## config.mk

```make
export PLATFORM = asap7
export DESIGN_NAME = part3_mult
export DESIGN_NICKNAME = d
export VERILOG_FILES = /design/src/rtl/part3_mult.sv
export SDC_FILE = /design/constraint.sdc
export NUM_CORES = 1
export LEC_CHECK = 0
export ABC_AREA = 1
export BUFFER_PORTS_ARGS = -buffer_cell BUFx2_ASAP7_75t_R
export CAP_MARGIN = 20
export CORE_MARGIN = 1
export CORE_UTILIZATION = 30
export CORNER = BC
export CTS_BUF_LIST = BUFx8_ASAP7_75t_R
export DETAILED_ROUTE_END_ITERATION = 7
export GPL_ROUTABILITY_DRIVEN = 0
export PLACE_DENSITY = 0.51
export SYNTH_ARGS = -nofsm -noshare
export SYNTH_HDL_FRONTEND = slang
export SYNTH_SLANG_ARGS = --single-unit
export TNS_END_PERCENT = 30
```

## constraint.sdc

```tcl
# times in ps, capacitances in fF
create_clock -name Clock -period 270 [get_ports Clock]
set_input_delay 13.5 -clock Clock [delete_from_list [all_inputs] [get_ports Clock]]
set_output_delay 13.5 -clock Clock [all_outputs]
set_load 2 [all_outputs]
```

## src/rtl/part3_mult.sv

```systemverilog
// part3_mult: sequential shift-add unsigned multiplier with a Go/ResultValid handshake.
// A Go request loads the operands. The unit then runs one add-and-shift step per
// clock and holds the 2N-bit product in DONE until Go is released.
// Optional feature macro: MULT_EARLY_TERM_EN. When it is defined, the unit leaves
// ADD_SHIFT as soon as the remaining multiplier bits are all zero.
module part3_mult #(
  parameter int N = 4
) (
  input  logic           Clock,
  input  logic           Resetn,
  input  logic           Go,
  input  logic [N-1:0]   Multiplicand,
  input  logic [N-1:0]   Multiplier,
  output logic [2*N-1:0] Product,
  output logic           ResultValid
);

  localparam int CW = $clog2(N) + 1;
  localparam logic [CW-1:0] LAST_COUNT = CW'(N - 1);

  typedef enum logic [1:0] {
    IDLE      = 2'b00,
    LOAD      = 2'b01,
    ADD_SHIFT = 2'b10,
    DONE      = 2'b11
  } state_t;

  state_t          state_q, state_d;
  logic [2*N-1:0]  p_q, p_d;
  logic [2*N-1:0]  mc_q, mc_d;
  logic [N-1:0]    mq_q, mq_d;
  logic [CW-1:0]   count_q, count_d;
  logic            last_step;

`ifdef MULT_EARLY_TERM_EN
  // Stop after the step that shifts the last set multiplier bit out.
  // Any further steps would only add zero to the product.
  assign last_step = (count_q == LAST_COUNT) || (mq_q[N-1:1] == '0);
`else
  // Run exactly N steps, whatever the operands are.
  assign last_step = (count_q == LAST_COUNT);
`endif

  // Next-state logic and datapath updates. Registers hold unless a state below changes them.
  always_comb begin
    state_d = state_q;
    p_d     = p_q;
    mc_d    = mc_q;
    mq_d    = mq_q;
    count_d = count_q;
    unique case (state_q)
      IDLE: begin
        if (Go) state_d = LOAD;
      end
      LOAD: begin
        p_d     = '0;
        mc_d    = {{N{1'b0}}, Multiplicand};
        mq_d    = Multiplier;
        count_d = '0;
        state_d = ADD_SHIFT;
      end
      ADD_SHIFT: begin
        p_d     = p_q + (mq_q[0] ? mc_q : '0);
        mc_d    = mc_q << 1;
        mq_d    = mq_q >> 1;
        count_d = count_q + 1'b1;
        if (last_step) state_d = DONE;
      end
      DONE: begin
        if (!Go) state_d = IDLE;
      end
      default: state_d = IDLE;
    endcase
  end

  // State and datapath registers. An active-low synchronous reset discards any partial result.
  always_ff @(posedge Clock) begin
    if (!Resetn) begin
      state_q <= IDLE;
      p_q     <= '0;
      mc_q    <= '0;
      mq_q    <= '0;
      count_q <= '0;
    end else begin
      state_q <= state_d;
      p_q     <= p_d;
      mc_q    <= mc_d;
      mq_q    <= mq_d;
      count_q <= count_d;
    end
  end

  // Outputs decode registered state only. Product reads zero outside DONE.
  assign ResultValid = (state_q == DONE);
  assign Product     = (state_q == DONE) ? p_q : '0;

endmodule

```

## asap7_excerpts/config.mk

```make
# Some lines of asap7/config.mk
# A value set with ?= is a default, which the design's own settings replace.
export DONT_USE_CELLS          = *x1p*_ASAP7* *xp*_ASAP7*
export DONT_USE_CELLS          += SDF* ICG*
export IO_PLACER_H             ?= M4
export IO_PLACER_V             ?= M5
export PLACE_DENSITY ?= 0.60
export MIN_ROUTING_LAYER       ?= M2
export MIN_CLK_ROUTING_LAYER   ?= M4
export MAX_ROUTING_LAYER       ?= M7
```

## asap7_excerpts/tech.lef

```lef
# Some lines of asap7/lef/asap7_tech_1x_201209.lef
LAYER M1
  TYPE ROUTING ;
  DIRECTION VERTICAL ;
  PITCH 0.036 ;
  WIDTH 0.018 ;
END M1
LAYER M2
  TYPE ROUTING ;
  DIRECTION HORIZONTAL ;
  WIDTH 0.018 ;
  PITCH 0.045 0.036 ;
END M2
LAYER M3
  TYPE ROUTING ;
  DIRECTION VERTICAL ;
  PITCH 0.036 ;
  WIDTH 0.018 ;
END M3
LAYER M4
  TYPE ROUTING ;
  DIRECTION HORIZONTAL ;
  PITCH 0.048 ;
  WIDTH 0.024 ;
END M4
LAYER M5
  TYPE ROUTING ;
  DIRECTION VERTICAL ;
  PITCH 0.048 ;
  WIDTH 0.024 ;
END M5
LAYER M6
  TYPE ROUTING ;
  DIRECTION HORIZONTAL ;
  PITCH 0.064 ;
  WIDTH 0.032 ;
END M6
LAYER M7
  TYPE ROUTING ;
  DIRECTION VERTICAL ;
  PITCH 0.064 ;
  WIDTH 0.032 ;
  TYPE ROUTING ;
  DIRECTION VERTICAL ;
END M7
# Some lines of asap7/lef/asap7sc7p5t_28_R_1x_220121a.lef
SITE asap7sc7p5t
  CLASS CORE ;
  SIZE 0.054 BY 0.270 ;
END asap7sc7p5t
```

## asap7_excerpts/setRC.tcl

```tcl
# Some lines of asap7/setRC.tcl
# kohm/um and fF/um, for estimates until the routed wires are extracted.
set_layer_rc -layer M2 -resistance 4.62311E-02 -capacitance 1.84542E-01
set_layer_rc -layer M3 -resistance 3.63251E-02 -capacitance 1.53955E-01
set_layer_rc -layer M4 -resistance 2.03083E-02 -capacitance 1.89434E-01
set_layer_rc -layer M5 -resistance 1.93005E-02 -capacitance 1.71593E-01
set_layer_rc -layer M6 -resistance 1.18619E-02 -capacitance 1.76146E-01
set_layer_rc -layer M7 -resistance 1.25311E-02 -capacitance 1.47030E-01
set_wire_rc -signal -resistance 3.23151E-02 -capacitance 1.73323E-01
set_wire_rc -clock -resistance 5.13971E-02 -capacitance 1.44549E-01
```

## asap7_excerpts/cells.lib

```liberty
/* An excerpt, not the whole library; the values are those that the flow read. Cells: for some kinds
   of gate, the type with the most instances after synthesis of the first run. It also covers part
   of the worst setup path after layout of the first run. Some of that path's arcs have their delay
   table, with only the index points near the path's slews and loads. Of an arc's conditions, only
   those that set its delay on the path are kept. All files have the units and conditions of the
   first. Everything else is left out. */
/* asap7/lib/NLDM/asap7sc7p5t_INVBUF_RVT_FF_nldm_220122.lib.gz */
library (asap7sc7p5t_INVBUF_RVT_FF_nldm_211120) {
  delay_model : table_lookup;
  capacitive_load_unit (1,ff);
  leakage_power_unit : "1pW";
  time_unit : "1ps";
  voltage_unit : "1V";
  nom_temperature : 0;
  nom_voltage : 0.77;
  operating_conditions (PVT_0P77V_0C) {
    process : 1;
    temperature : 0;
    voltage : 0.77;
  }
  lu_table_template (delay_template_7x7_x1) {
    variable_1 : input_net_transition;
    variable_2 : total_output_net_capacitance;
  }
  cell (BUFx3_ASAP7_75t_R) {
    area : 0.08748;
    pin (Y) {
      direction : output;
      function : "A";
      max_capacitance : 92.16;
      timing () {
        related_pin : "A";
        timing_sense : positive_unate;
        timing_type : combinational;
        cell_fall (delay_template_7x7_x1) {
          index_1 ("20, 40");
          index_2 ("11.52, 23.04");
          values ( \
            "26.0084, 35.091", \
            "30.9357, 40.0614" \
          );
        }
      }
    }
    pin (A) {
      direction : input;
      capacitance : 0.693513;
    }
  }
  cell (INVx1_ASAP7_75t_R) {
    area : 0.04374;
    leakage_power () {
      value : 32.6162;
    }
    pin (Y) {
      direction : output;
      function : "!A";
      max_capacitance : 46.08;
    }
    pin (A) {
      direction : input;
      capacitance : 0.683716;
    }
  }
}
/* asap7/lib/NLDM/asap7sc7p5t_OA_RVT_FF_nldm_211120.lib.gz */
library (asap7sc7p5t_OA_RVT_FF_nldm_211120) {
  lu_table_template (delay_template_7x7_x1) {
    variable_1 : input_net_transition;
    variable_2 : total_output_net_capacitance;
  }
  cell (OAI21x1_ASAP7_75t_R) {
    area : 0.11664;
    pin (Y) {
      direction : output;
      function : "(!A1 * !A2) + (!B)";
      max_capacitance : 46.08;
      timing () {
        related_pin : "B";
        timing_sense : negative_unate;
        timing_type : combinational;
        when : "(!A1 * A2)";
        cell_fall (delay_template_7x7_x1) {
          index_1 ("20, 40");
          index_2 ("0.72, 1.44");
          values ( \
            "9.66994, 11.7389", \
            "12.1052, 14.8063" \
          );
        }
      }
    }
    pin (A1) {
      direction : input;
      capacitance : 1.23921;
    }
    pin (A2) {
      direction : input;
      capacitance : 1.07892;
    }
    pin (B) {
      direction : input;
      capacitance : 1.37889;
    }
  }
}
/* asap7/lib/NLDM/asap7sc7p5t_SIMPLE_RVT_FF_nldm_211120.lib.gz */
library (asap7sc7p5t_SIMPLE_RVT_FF_nldm_250407) {
  lu_table_template (delay_template_7x7) {
    variable_1 : input_net_transition;
    variable_2 : total_output_net_capacitance;
  }
  cell (AND2x2_ASAP7_75t_R) {
    area : 0.08748;
    cell_leakage_power : 91.3895;
    leakage_power () {
      value : 91.3895;
    }
    pin (Y) {
      direction : output;
      function : "(A * B)";
      max_capacitance : 92.16;
    }
    pin (A) {
      direction : input;
      capacitance : 0.565527;
    }
    pin (B) {
      direction : input;
      capacitance : 0.577011;
    }
  }
  cell (NAND2x1_ASAP7_75t_R) {
    area : 0.08748;
    pin (Y) {
      direction : output;
      function : "(!A) + (!B)";
      max_capacitance : 46.08;
      timing () {
        related_pin : "B";
        timing_sense : negative_unate;
        timing_type : combinational;
        cell_fall (delay_template_7x7) {
          index_1 ("10, 20");
          index_2 ("0.72, 1.44");
          values ( \
            "6.2146, 8.04685", \
            "7.52647, 9.95867" \
          );
        }
      }
    }
    pin (A) {
      direction : input;
      capacitance : 1.07898;
    }
    pin (B) {
      direction : input;
      capacitance : 1.08055;
    }
  }
  cell (NOR2x2_ASAP7_75t_R) {
    area : 0.1458;
    pin (Y) {
      direction : output;
      function : "(!A * !B)";
      max_capacitance : 92.16;
      timing () {
        related_pin : "B";
        timing_sense : negative_unate;
        timing_type : combinational;
        cell_rise (delay_template_7x7) {
          index_1 ("20, 40, 80");
          index_2 ("2.88, 5.76, 11.52");
          values ( \
            "12.0381, 16.54, 24.08", \
            "15.2468, 21.14, 30.3126", \
            "19.5049, 27.2185, 39.2934" \
          );
        }
      }
    }
    pin (A) {
      direction : input;
      capacitance : 2.10831;
    }
    pin (B) {
      direction : input;
      capacitance : 2.22658;
    }
  }
  cell (XOR2x2_ASAP7_75t_R) {
    area : 0.16038;
    pin (Y) {
      direction : output;
      function : "(A * !B) + (!A * B)";
      max_capacitance : 92.16;
      timing () {
        related_pin : "A";
        timing_sense : non_unate;
        timing_type : combinational;
        cell_rise (delay_template_7x7) {
          index_1 ("10, 20, 40");
          index_2 ("2.88, 5.76");
          values ( \
            "27.5928, 32.0635", \
            "30.1879, 34.6614", \
            "34.001, 38.463" \
          );
        }
      }
    }
    pin (A) {
      direction : input;
      capacitance : 0.995826;
    }
    pin (B) {
      direction : input;
      capacitance : 1.08174;
    }
  }
}
/* asap7/lib/NLDM/asap7sc7p5t_SEQ_RVT_FF_nldm_220123.lib */
library (asap7sc7p5t_SEQ_RVT_FF_nldm_220123) {
  cell (DFFHQNx1_ASAP7_75t_R) {
    area : 0.2916;
    leakage_power () {
      value : 150.698;
    }
    pin (QN) {
      direction : output;
      function : "IQN";
      max_capacitance : 46.08;
    }
    pin (CLK) {
      direction : input;
      capacitance : 0.52201;
    }
    pin (D) {
      direction : input;
      capacitance : 0.62135;
    }
    ff (IQN,IQNN) {
      clocked_on : "CLK";
      next_state : "!D";
    }
  }
}
```

* After elaboration in Yosys (flattened, before gate mapping) *
Index checks and enable logic that the tools add are counted.
W data, S select, Z words.

operators by class
  add/sub/neg operators = 2
  multipliers = 0
  divide/modulo/power cells = 0
  order comparisons = 0
  equal/unequal tests = 7
  shifts and indexed selects = 0
  muxes and demuxes = 10
  bitwise logic cells = 0
  reduce and logical (&&, ||, !) cells = 3

operator list
  cell                   number
  $pmux W8 S2            2
  $mux W8                2
  $add A8 B8 Y8          1
  $pmux W2 S4            1
  $pmux W4 S2            1
  $mux W2                3
  $ne A2 B2 Y1 const B   3
  $pmux W3 S2            1
  $eq A2 B2 Y1 const B   2
  $add A3 B1 Y3 const B  1
  $eq A3 B2 Y1 const B   1
  $reduce_and A3 Y1      1
  $eq A2 B1 Y1 const B   1
  $logic_not A2 Y1       1
  $reduce_bool A2 Y1     1

word-level totals
  register bits = 25
  bits in latches = 0
  memory bits (writable) = 0
  memory bits (read-only) = 0
  bits of input ports = 11
  output and inout bits = 9
  word-level logic and storage cells = 27
  memories kept = 0

* Longest topological paths before layout *
Gate-level depths: netlist of the first run.

  depth in word-level cells = 3
  mapped depth = 12
  mapped depth without buffers = 11

* Least setup slack after synthesis of the first run *
OpenSTA, ideal clock, no wires.

  path type = flip-flop to flip-flop
  start = register mq_q[0]
  end = register p_q[6]
  library setup time = 11.8 ps
  arrival = 195.2 ps
  data required time = 258.2 ps
  slack = 63.0 ps
  cell stages (with the launch flop) = 13
  path buffers = 1
  clock period less this slack = 207.0 ps
  path through = DFFHQNx1 > BUFx12f > NOR2x2 > NAND2x2 > INVx2 > FAx1 > NOR2x1 > NAND2x1 > INVx1 > NAND2x1 > AOI21x1 > OAI21x1 > AOI21x1

between the ends
  longest elaborated chain between the ends = 3

ends and longest elaborated chain
  what                    RTL line  text
  from (decl)             31        logic [N-1:0] mq_q, mq_d;
  from (signal assigned)  88        mq_q <= mq_d;
  $mux W8                 63        p_d = p_q + (mq_q[0] ? mc_q : '0);
  $add A8 B8 Y8           63
  $pmux W8 S2             51        unique case (state_q)
  to (signal assigned)    86        p_q <= p_d;
  to (decl)               29        logic [2*N-1:0] p_q, p_d;

Every way passes these cells.
A chain may end at the register's enable or synchronous reset.

* Worst setup path in the final report of the first run *
  start = register mq_q[0]
  end = register p_q[7]

Same word-level chain as after synthesis.

* Cells and area after synthesis of the first run, for the excerpt's cell types *
cells by type
  cell type                      number  total area (um2)
  INVx1                          37      1.618
  AND2x2                         28      2.449
  DFFHQNx1                       25      7.290
  NAND2x1                        20      1.750
  XOR2x2                         9       1.443
  NOR2x2                         9       1.312
  OAI21x1                        9       1.050
  types not in the excerpt (15)  76      8.325
  total                          213     25.238

* Worst setup path after layout of the first run, arc by arc *
Extracted parasitics: loads include the wires, and delays are computed at the effective capacitance, not at the whole load.

launch
  path type = flip-flop to flip-flop
  launch clock arrival = 34.9 ps

arcs
  cell type  timing arc  edges       wire delay to the input (ps)  slew at the input (ps)  output load (fF)  arc delay (ps)
  DFFHQNx1   CLK->QN     rise->fall  0.0                           13.8                    5.83              53.0
  BUFx3      A->Y        fall->fall  0.3                           39.5                    12.51             30.7
  NOR2x2     B->Y        fall->rise  1.9                           26.7                    3.87              14.6
  XOR2x2     A->Y        rise->rise  0.7                           20.0                    4.34              32.3
  NOR2x2     A->Y        rise->fall  0.3                           18.0                    3.43              13.1
  AOI21x1    A2->Y       fall->rise  0.1                           15.0                    3.22              16.3
  OAI21x1    B->Y        rise->fall  0.3                           25.5                    1.14              11.6
  AOI21x1    A2->Y       fall->rise  0.1                           13.6                    1.18              10.7
  NAND2x1    B->Y        rise->fall  0.1                           16.9                    1.15              8.4
  AOI21x1    A2->Y       fall->rise  0.1                           10.6                    0.67              8.7

end of the path
  arrival = 238.3 ps
  data required time = 294.0 ps
  slack = 55.7 ps

==> results of run 1 <==
[cells in the final DEF, fill, tap and decap left out]
cell type,synthesis,final
NOR3x1,1,1
NOR2x2,9,9
OA211x2,3,3
AND3x1,1,1
OAI21x1,9,9
BUFx2,5,20
NAND2x1,20,20
AND2x2,28,28
AO22x1,13,13
XOR2x2,9,9
NAND3x1,1,1
BUFx8,0,3
INVx2,2,2
AOI21x1,15,15
DFFHQNx1,25,25
NAND2x2,2,2
INVx1,37,38
AO21x1,11,11
XOR2x1,1,1
NOR2x1,14,14
OA21x2,5,5
BUFx3,0,3
FAx1,1,1
[final timing paths]
kind | from | endpoint | slack [ps] | cells after the start
setup / recovery | mq_q[0] | p_q[7] | 56 | 9
hold / removal | Multiplicand[0] | mc_q[0] | 4 | 3
hold reg to reg | p_q[0] | p_q[0] | 48 | 1
setup reg to reg | mq_q[0] | p_q[7] | 56 | 9
[area by class of cell]
type                       instances  area share
clock buffer                       3      0.0182
clock inverter                     1     0.00152
inverter                          39      0.0602
multi-input combinational        143       0.541
sequential                        25       0.253
tap                               66      0.0668
timing repair buffer              23      0.0597
[critical path, delay by kind of cell (launching register included)]
| family | cells | cell delay (ps) |
|---|---|---|
| flip-flops | 1 | 53 |
| AO/OA/AOI/OAI | 4 | 47 |
| AND/OR/NAND/NOR | 3 | 36 |
| XOR/XNOR | 1 | 32 |
| buffers and inverters | 1 | 31 |
[metrics by stage]
step	setup WS, ps	hold slack (ps)	total power, W	util
detailed placement	55.8	34.1	0.000198	0.347
finish	55.7	4.43	0.000292	0.354
floorplan	63.0	18.7	0.000192	-
global route	44.9	4.38	0.000301	0.354
global placement	58.0	34.0	0.000199	0.347
CTS	55.8	4.43	0.000294	0.354
[power by group through the flow]
stage	Sequential (W)	Clock, W	Combinational (W)
after global routing	0.000152	0.000104	0.0000450
after global placement	0.000156	0	0.0000425
after floorplan	0.000155	0	0.0000366
final	0.000151	0.0000986	0.0000421
after detailed placement	0.000156	0	0.0000421
after CTS	0.000151	0.0000996	0.0000426
[synth_stat cells]
| cell type | number |
|---|---|
| INVx1 | 37 |
| AND2x2 | 28 |
| DFFHQNx1 | 25 |
| NAND2x1 | 20 |
| AOI21x1 | 15 |
| NOR2x1 | 14 |
| AO22x1 | 13 |
| AO21x1 | 11 |
| NOR2x2 | 9 |
| OAI21x1 | 9 |
| XOR2x2 | 9 |
| BUFx2 | 5 |
| OA21x2 | 5 |
| OA211x2 | 3 |
| INVx2 | 2 |
| NAND2x2 | 2 |
| AND3x1 | 1 |
| BUFx12f | 1 |
| FAx1 | 1 |
| NAND3x1 | 1 |
| NOR3x1 | 1 |
| XOR2x1 | 1 |
[per-layer routing]
| metal | track usage | vias to the layer above | routed length (um) |
|---|---|---|---|
| M7 | 0 | - | 0 |
| M6 | 0 | 0 | 0 |
| M5 | 0.00978 | 0 | 8 |
| M4 | 0.0169 | 17 | 21 |
| M3 | 0.0922 | 39 | 212 |
| M2 | 0.107 | 899 | 195 |
| M1 | - | 706 | - |
[registers in the layout, indices dropped and copies added (netlist names)]
register  count
mc_q          8
count_q       3
mq_q          4
state_q       2
p_q           8
[logic make-up (layout without fill, tap and decap cells)]
family          count (synthesis)  in the layout  synth area share
simple gates                   76             76             0.295
compound gates                 56             56             0.251
buf+inv                        45             66            0.0936
flops                          25             25             0.289
xor+xnor                       10             10            0.0641
fa+ha+maj                       1              1           0.00809
[what timing repair did]
item,4_1_cts,5_1_grt
hold buffers,1,0
hold endpoints to repair,1,0
setup buffers,0,0
==> flow_summary.yaml, run 1 <==
layout:
  nNetsFinal: 247
  postLayoutCellArea_um2: 28.8
  drive_gt1_frac: 0.359
  area_growth_syn_to_layout_pct: 14.2
  seq_area_um2: 7.29
  fill_cells: 417
  multi_input_area_um2: 15.6
  final_cells: 300
  antenna_cells: 0
global_route:
  grt_util_all_layers: 0.0466
  grt_max_degree: 21
  grt_overflow: 0
  grt_pass1_wl_um: 738
  grt_pass1_vias: 1631
routing:
  ant_nets: 0
  wl_per_cell_um: 1.46
  drtIter0Drc: 37
  wl_um: 438
  num_vias: 1661
  drc_errors: 0
  via_per_inst: 5.54
  dr.pass1.iters: 3
power_and_ir_drop:
  swShare: 0.262
  p_leak_nw: 18.0
  p_seq_frac: 0.518
  intPower_w: 0.000215
  peakVddDrop_mv: 3.55
  p_per_area_nw_per_um2: 10100
  clkPwrFrac: 0.338
  combPwrFrac: 0.144
  switchingPower_w: 0.0000766
synth:
  synthTopCellsByArea: "DFFHQNx1 29%, AND2x2 9.7%, NAND2x1 6.9%"
  synth_area_um2: 25.2
  synth_nets: 225
  ys_types: 22
  avgSynthCellArea_um2: 0.118
  syn_inst: 213
  yosys.area.top_type_share: 0.289
  ys_seq_elements: 25
  ys_seq_area_frac: 0.289
  synth_top_area_cell: "DFFHQNx1"
  yosys_warnings: 1
timing:
  fin_crit_sh: 0.794
  fin_skew_ps: 1.35
  final_max_slew_viol_count: 0
  rsz0062_at_grt: "false"
  tns_ps: 0
  hold_viol: 0
  slew_headroom: 0.791
  final.min_clock_period_ps: 214
  setup_violations: 0
  fmax_mhz: 4670
  tightestPinTransition_ps: 66.9
critical_path:
  cp-start-kind: "flop"
  cp_slowest_stage_delay_ps: 53
  worstPathMaxFanout: 6
  cp-end-kind: "flop"
  cpMaxStageDelayCell: "DFFHQNx1"
  path_cells: "BUFx3 > NOR2x2 > XOR2x2 > NOR2x2 > AOI21x1 > OAI21x1 > AOI21x1 > NAND2x1 > AOI21x1"
  crit_path_frequent_cell: "AOI21x1"
  required_ps: 294
  crit_type: "reg -> reg"
  worst-endpoint-arrival_ps: 238
clock_tree:
  worstSkewPairLatency_ps: 35
  clockBufferDepth: 2
  cts.repair.resized: 0
  cts_tree: "done"
  cts_made_buffers: 3
  path_clk_slew_ps: 14
  cts-root-buf: "BUFx8"
  clock-sinks: 25
  htreeDepth: 1
die:
  die_area_um2: 125
  initial_core_util: 0.310
  boundaryPins: 20
  fp.dieW_um: 11.2
  coreArea_um2: 81.3
  row_count: 33
  die_h_um: 11.2
place:
  dpl.cell_count: 295
  post-dp-hpwl_um: 339
  placed_area_um2: 28.2
  io_buffers: 19
flow_run:
  cap_violations: 0
min_path:
  hold_path.class: "in -> reg"
outcome:
  status: "complete, no violations"
(Power assumes the default switching activity.)
==> run 2: changes to the inputs <==
--- a/config.mk
+++ b/config.mk
@@ -5,7 +5,7 @@
 export SDC_FILE = /design/constraint.sdc
 export NUM_CORES = 1
 export LEC_CHECK = 0
-export ABC_AREA = 1
+export ABC_AREA = 0
 export BUFFER_PORTS_ARGS = -buffer_cell BUFx2_ASAP7_75t_R
 export CAP_MARGIN = 20
 export CORE_MARGIN = 1
@@ -14,7 +14,7 @@
 export CTS_BUF_LIST = BUFx8_ASAP7_75t_R
 export DETAILED_ROUTE_END_ITERATION = 7
 export GPL_ROUTABILITY_DRIVEN = 0
-export PLACE_DENSITY = 0.51
+export PLACE_DENSITY = 0.53
 export SYNTH_ARGS = -nofsm -noshare
 export SYNTH_HDL_FRONTEND = slang
 export SYNTH_SLANG_ARGS = --single-unit
==> constraint.sdc (replaced) <==
# times in ps, capacitances in fF
create_clock -name Clock -period 183 [get_ports Clock]
set_input_delay 9.15 -clock Clock [delete_from_list [all_inputs] [get_ports Clock]]
set_output_delay 9.15 -clock Clock [all_outputs]
set_load 2 [all_outputs]
==> flow_summary.yaml, run 2 <==
outcome:
  violations: "setup timing"
  status: "complete, but fails checks"
synth:
  yosys_warnings: 1
  synth_nets: 247
  ys.flop_type: "DFFHQNx1"
  synth_area_um2: 27.7
  synthTopCellsByArea: "DFFHQNx1 26%, AND2x2 6.0%, NOR2x1 6.0%"
  yosysMostFrequentCell: "DFFHQNx1"
  synthArstFlopShare: 0
  synthTopCellsByCount: "25 x DFFHQNx1, 19 x AND2x2, 19 x INVx1, 19 x NOR2x1, 17 x OR3x1"
  avgSynthCellArea_um2: 0.118
  ys_seq_area_frac: 0.263
  ys_types: 34
  syn_inst: 235
  synth_top_area_cell: "DFFHQNx1"
  ys_seq_elements: 25
  yosys.area.top_type_share: 0.263
power_and_ir_drop:
  p_total_w: 0.000493
  intPower_w: 0.000354
  switchingPower_w: 0.000139
  p_per_area_nw_per_um2: 14600
  peakVddDrop_mv: 4.95
  swShare: 0.281
  clkPwrFrac: 0.297
  p_seq_frac: 0.464
  combPwrFrac: 0.240
  p_leak_nw: 24.5
clock_tree:
  clockBufferDepth: 2
  path_clk_slew_ps: 14
  cts-root-buf: "BUFx8"
  htreeDepth: 1
  worstSkewPairLatency_ps: 35
  cts_tree: "done"
  clock-sinks: 25
  cts_made_buffers: 3
global_route:
  grt_pass1_wl_um: 913
  grt_max_degree: 27
  grt_util_all_layers: 0.0518
  grt_overflow: 0
  grt_pass1_vias: 1996
timing:
  hold_ws_ps: 1.41
  rsz0062_at_grt: "true"
  fin_crit_sh: 1.32
  fmax_mhz: 4130
  final.min_clock_period_ps: 242
  tightestPinTransition_ps: 63.3
  final_max_slew_viol_count: 0
  fin_skew_ps: 1.24
  layout_setup_ws_ps: -59.2
  hold_viol: 0
  slew_headroom: 0.802
  setup_violations: 6
critical_path:
  worstPathMaxFanout: 4
  timing.reg2reg.setup_slack_ps: -59
  r2r-start: "mq_q[0]"
  r2r_cells: 10
  r2r-end: "p_q[6]"
  worst-endpoint-arrival_ps: 276
  cp-end-kind: "flop"
  crit_type: "reg -> reg"
  required_ps: 217
  cp-start-kind: "flop"
place:
  io_buffers: 19
  dpl.cell_count: 338
  place_ws_ps: -72.7
  post-dp-hpwl_um: 416
layout:
  final_common_cell: "BUFx3"
  mostFrequentLayoutCells: "34 x BUFx3, 25 x DFFHQNx1, 22 x BUFx2"
  nNetsFinal: 291
  area_growth_syn_to_layout_pct: 21.6
  top_regs: "mc_q: 8 flops, p_q: 8 flops, mq_q: 4 flops"
  antenna_cells: 0
  drive_gt1_frac: 0.504
  final_cells: 348
min_path:
  whs_path_depth: 4
  worstHoldStart: "Multiplicand[2]"
  min_to: "mc_q[2]"
  hold_path.class: "in -> reg"
flow_run:
  cap_violations: 0
die:
  coreArea_um2: 90.3
  boundaryPins: 20
  initial_core_util: 0.307
  row_count: 35
  die_area_um2: 135
  die_h_um: 11.6
  fp.dieW_um: 11.6
routing:
  drc_errors: 0
  dr_wl_m3_um: 269
  m4_length_um: 27
  wl_um: 555
  drt-m2-wl_um: 244
  dr.pass1.iters: 3
  wl_per_cell_um: 1.59
  ant_nets: 0
  via_per_inst: 6.01
  drtIter0Drc: 23
  num_vias: 2091
run 2: worst max-delay path, stage by stage, from the launching register on:
cell	delay [ps]
DFFHQNx1	41
OR3x1	25
INVx2	8
FAx1	24
AND2x4	23
OR4x1	21
OA211x2	29
OR3x1	21
AND4x2	14
AND3x1	12
OR3x2	22
run 2: power groups by stage:
| stage | Sequential, W | Combinational, W | Clock (W) |
|---|---|---|---|
| final | 0.000228 | 0.000118 | 0.000146 |
| after global routing | 0.000229 | 0.000124 | 0.000155 |
| after CTS | 0.000229 | 0.000117 | 0.000150 |
| after detailed placement | 0.000235 | 0.000114 | 0 |
| after global placement | 0.000235 | 0.000114 | 0 |
| after floorplan | 0.000233 | 0.000102 | 0 |
run 2: cells by family (layout without fill, tap and decap cells):
| family | Yosys count | in the layout | synth area share |
|---|---|---|---|
| buffers and inverters | 39 | 82 | 0.0914 |
| and+or+nand+nor | 94 | 94 | 0.311 |
| AOI/OAI and AO/OA | 63 | 63 | 0.253 |
| adders and majority gates | 3 | 3 | 0.0168 |
| DFF | 25 | 25 | 0.263 |
| xor gates and xnor gates | 11 | 11 | 0.0646 |
run 2: worst max-delay path by stage:
stage / depth (start not counted) / from / to / slack, ps
4_1_cts: 10 / mq_q[0] / p_q[6] / -62
2_1_floorplan: 13 / mq_q[0] / p_q[6] / -104
3_5_place_dp: 10 / mq_q[0] / p_q[6] / -73
3_3_place_gp: 10 / mq_q[0] / p_q[6] / -72
6_report: 10 / mq_q[0] / p_q[6] / -59
5_1_grt: 10 / mq_q[0] / p_q[6] / -64
run 2: metrics by stage:
step / TNS, ps / cell area [um2] / utilization
finish: -205 / 33.8 / 0.374
global placement: -222 / 32.6 / 0.360
floorplan: -251 / 28.1 / -
detailed placement: -225 / 32.6 / 0.360
CTS: -183 / 33.5 / 0.371
global route: -241 / 33.8 / 0.374
run 2: layout make-up:
type                       count  area [um2]
fill                         480        56.6
tap                           70        2.04
clock inverter                 1      0.0583
inverter                      19       0.860
clock buffer                   3       0.525
multi-input combinational    171        18.0
timing repair buffer          59        4.99
sequential                    25        7.29
run 2: routing by layer:
| metal | vias to the layer above | part of all wire | GRT usage |
|---|---|---|---|
| M1 | 894 | - | - |
| M2 | 1110 | 0.44 | 0.119 |
| M3 | 73 | 0.48 | 0.106 |
| M4 | 14 | 0.049 | 0.0136 |
| M5 | 0 | 0.023 | 0.0125 |
| M6 | 0 | 0 | 0 |
| M7 | - | 0 | 0 |
run 2: timing repair:
action	4_1_cts	5_1_grt
setup buffers	1	2
pin swaps	12	4
hold buffers	3	0
endpoints found under the hold margin	3	0
endpoints found under the setup margin	6	12
gates resized for setup	1	4
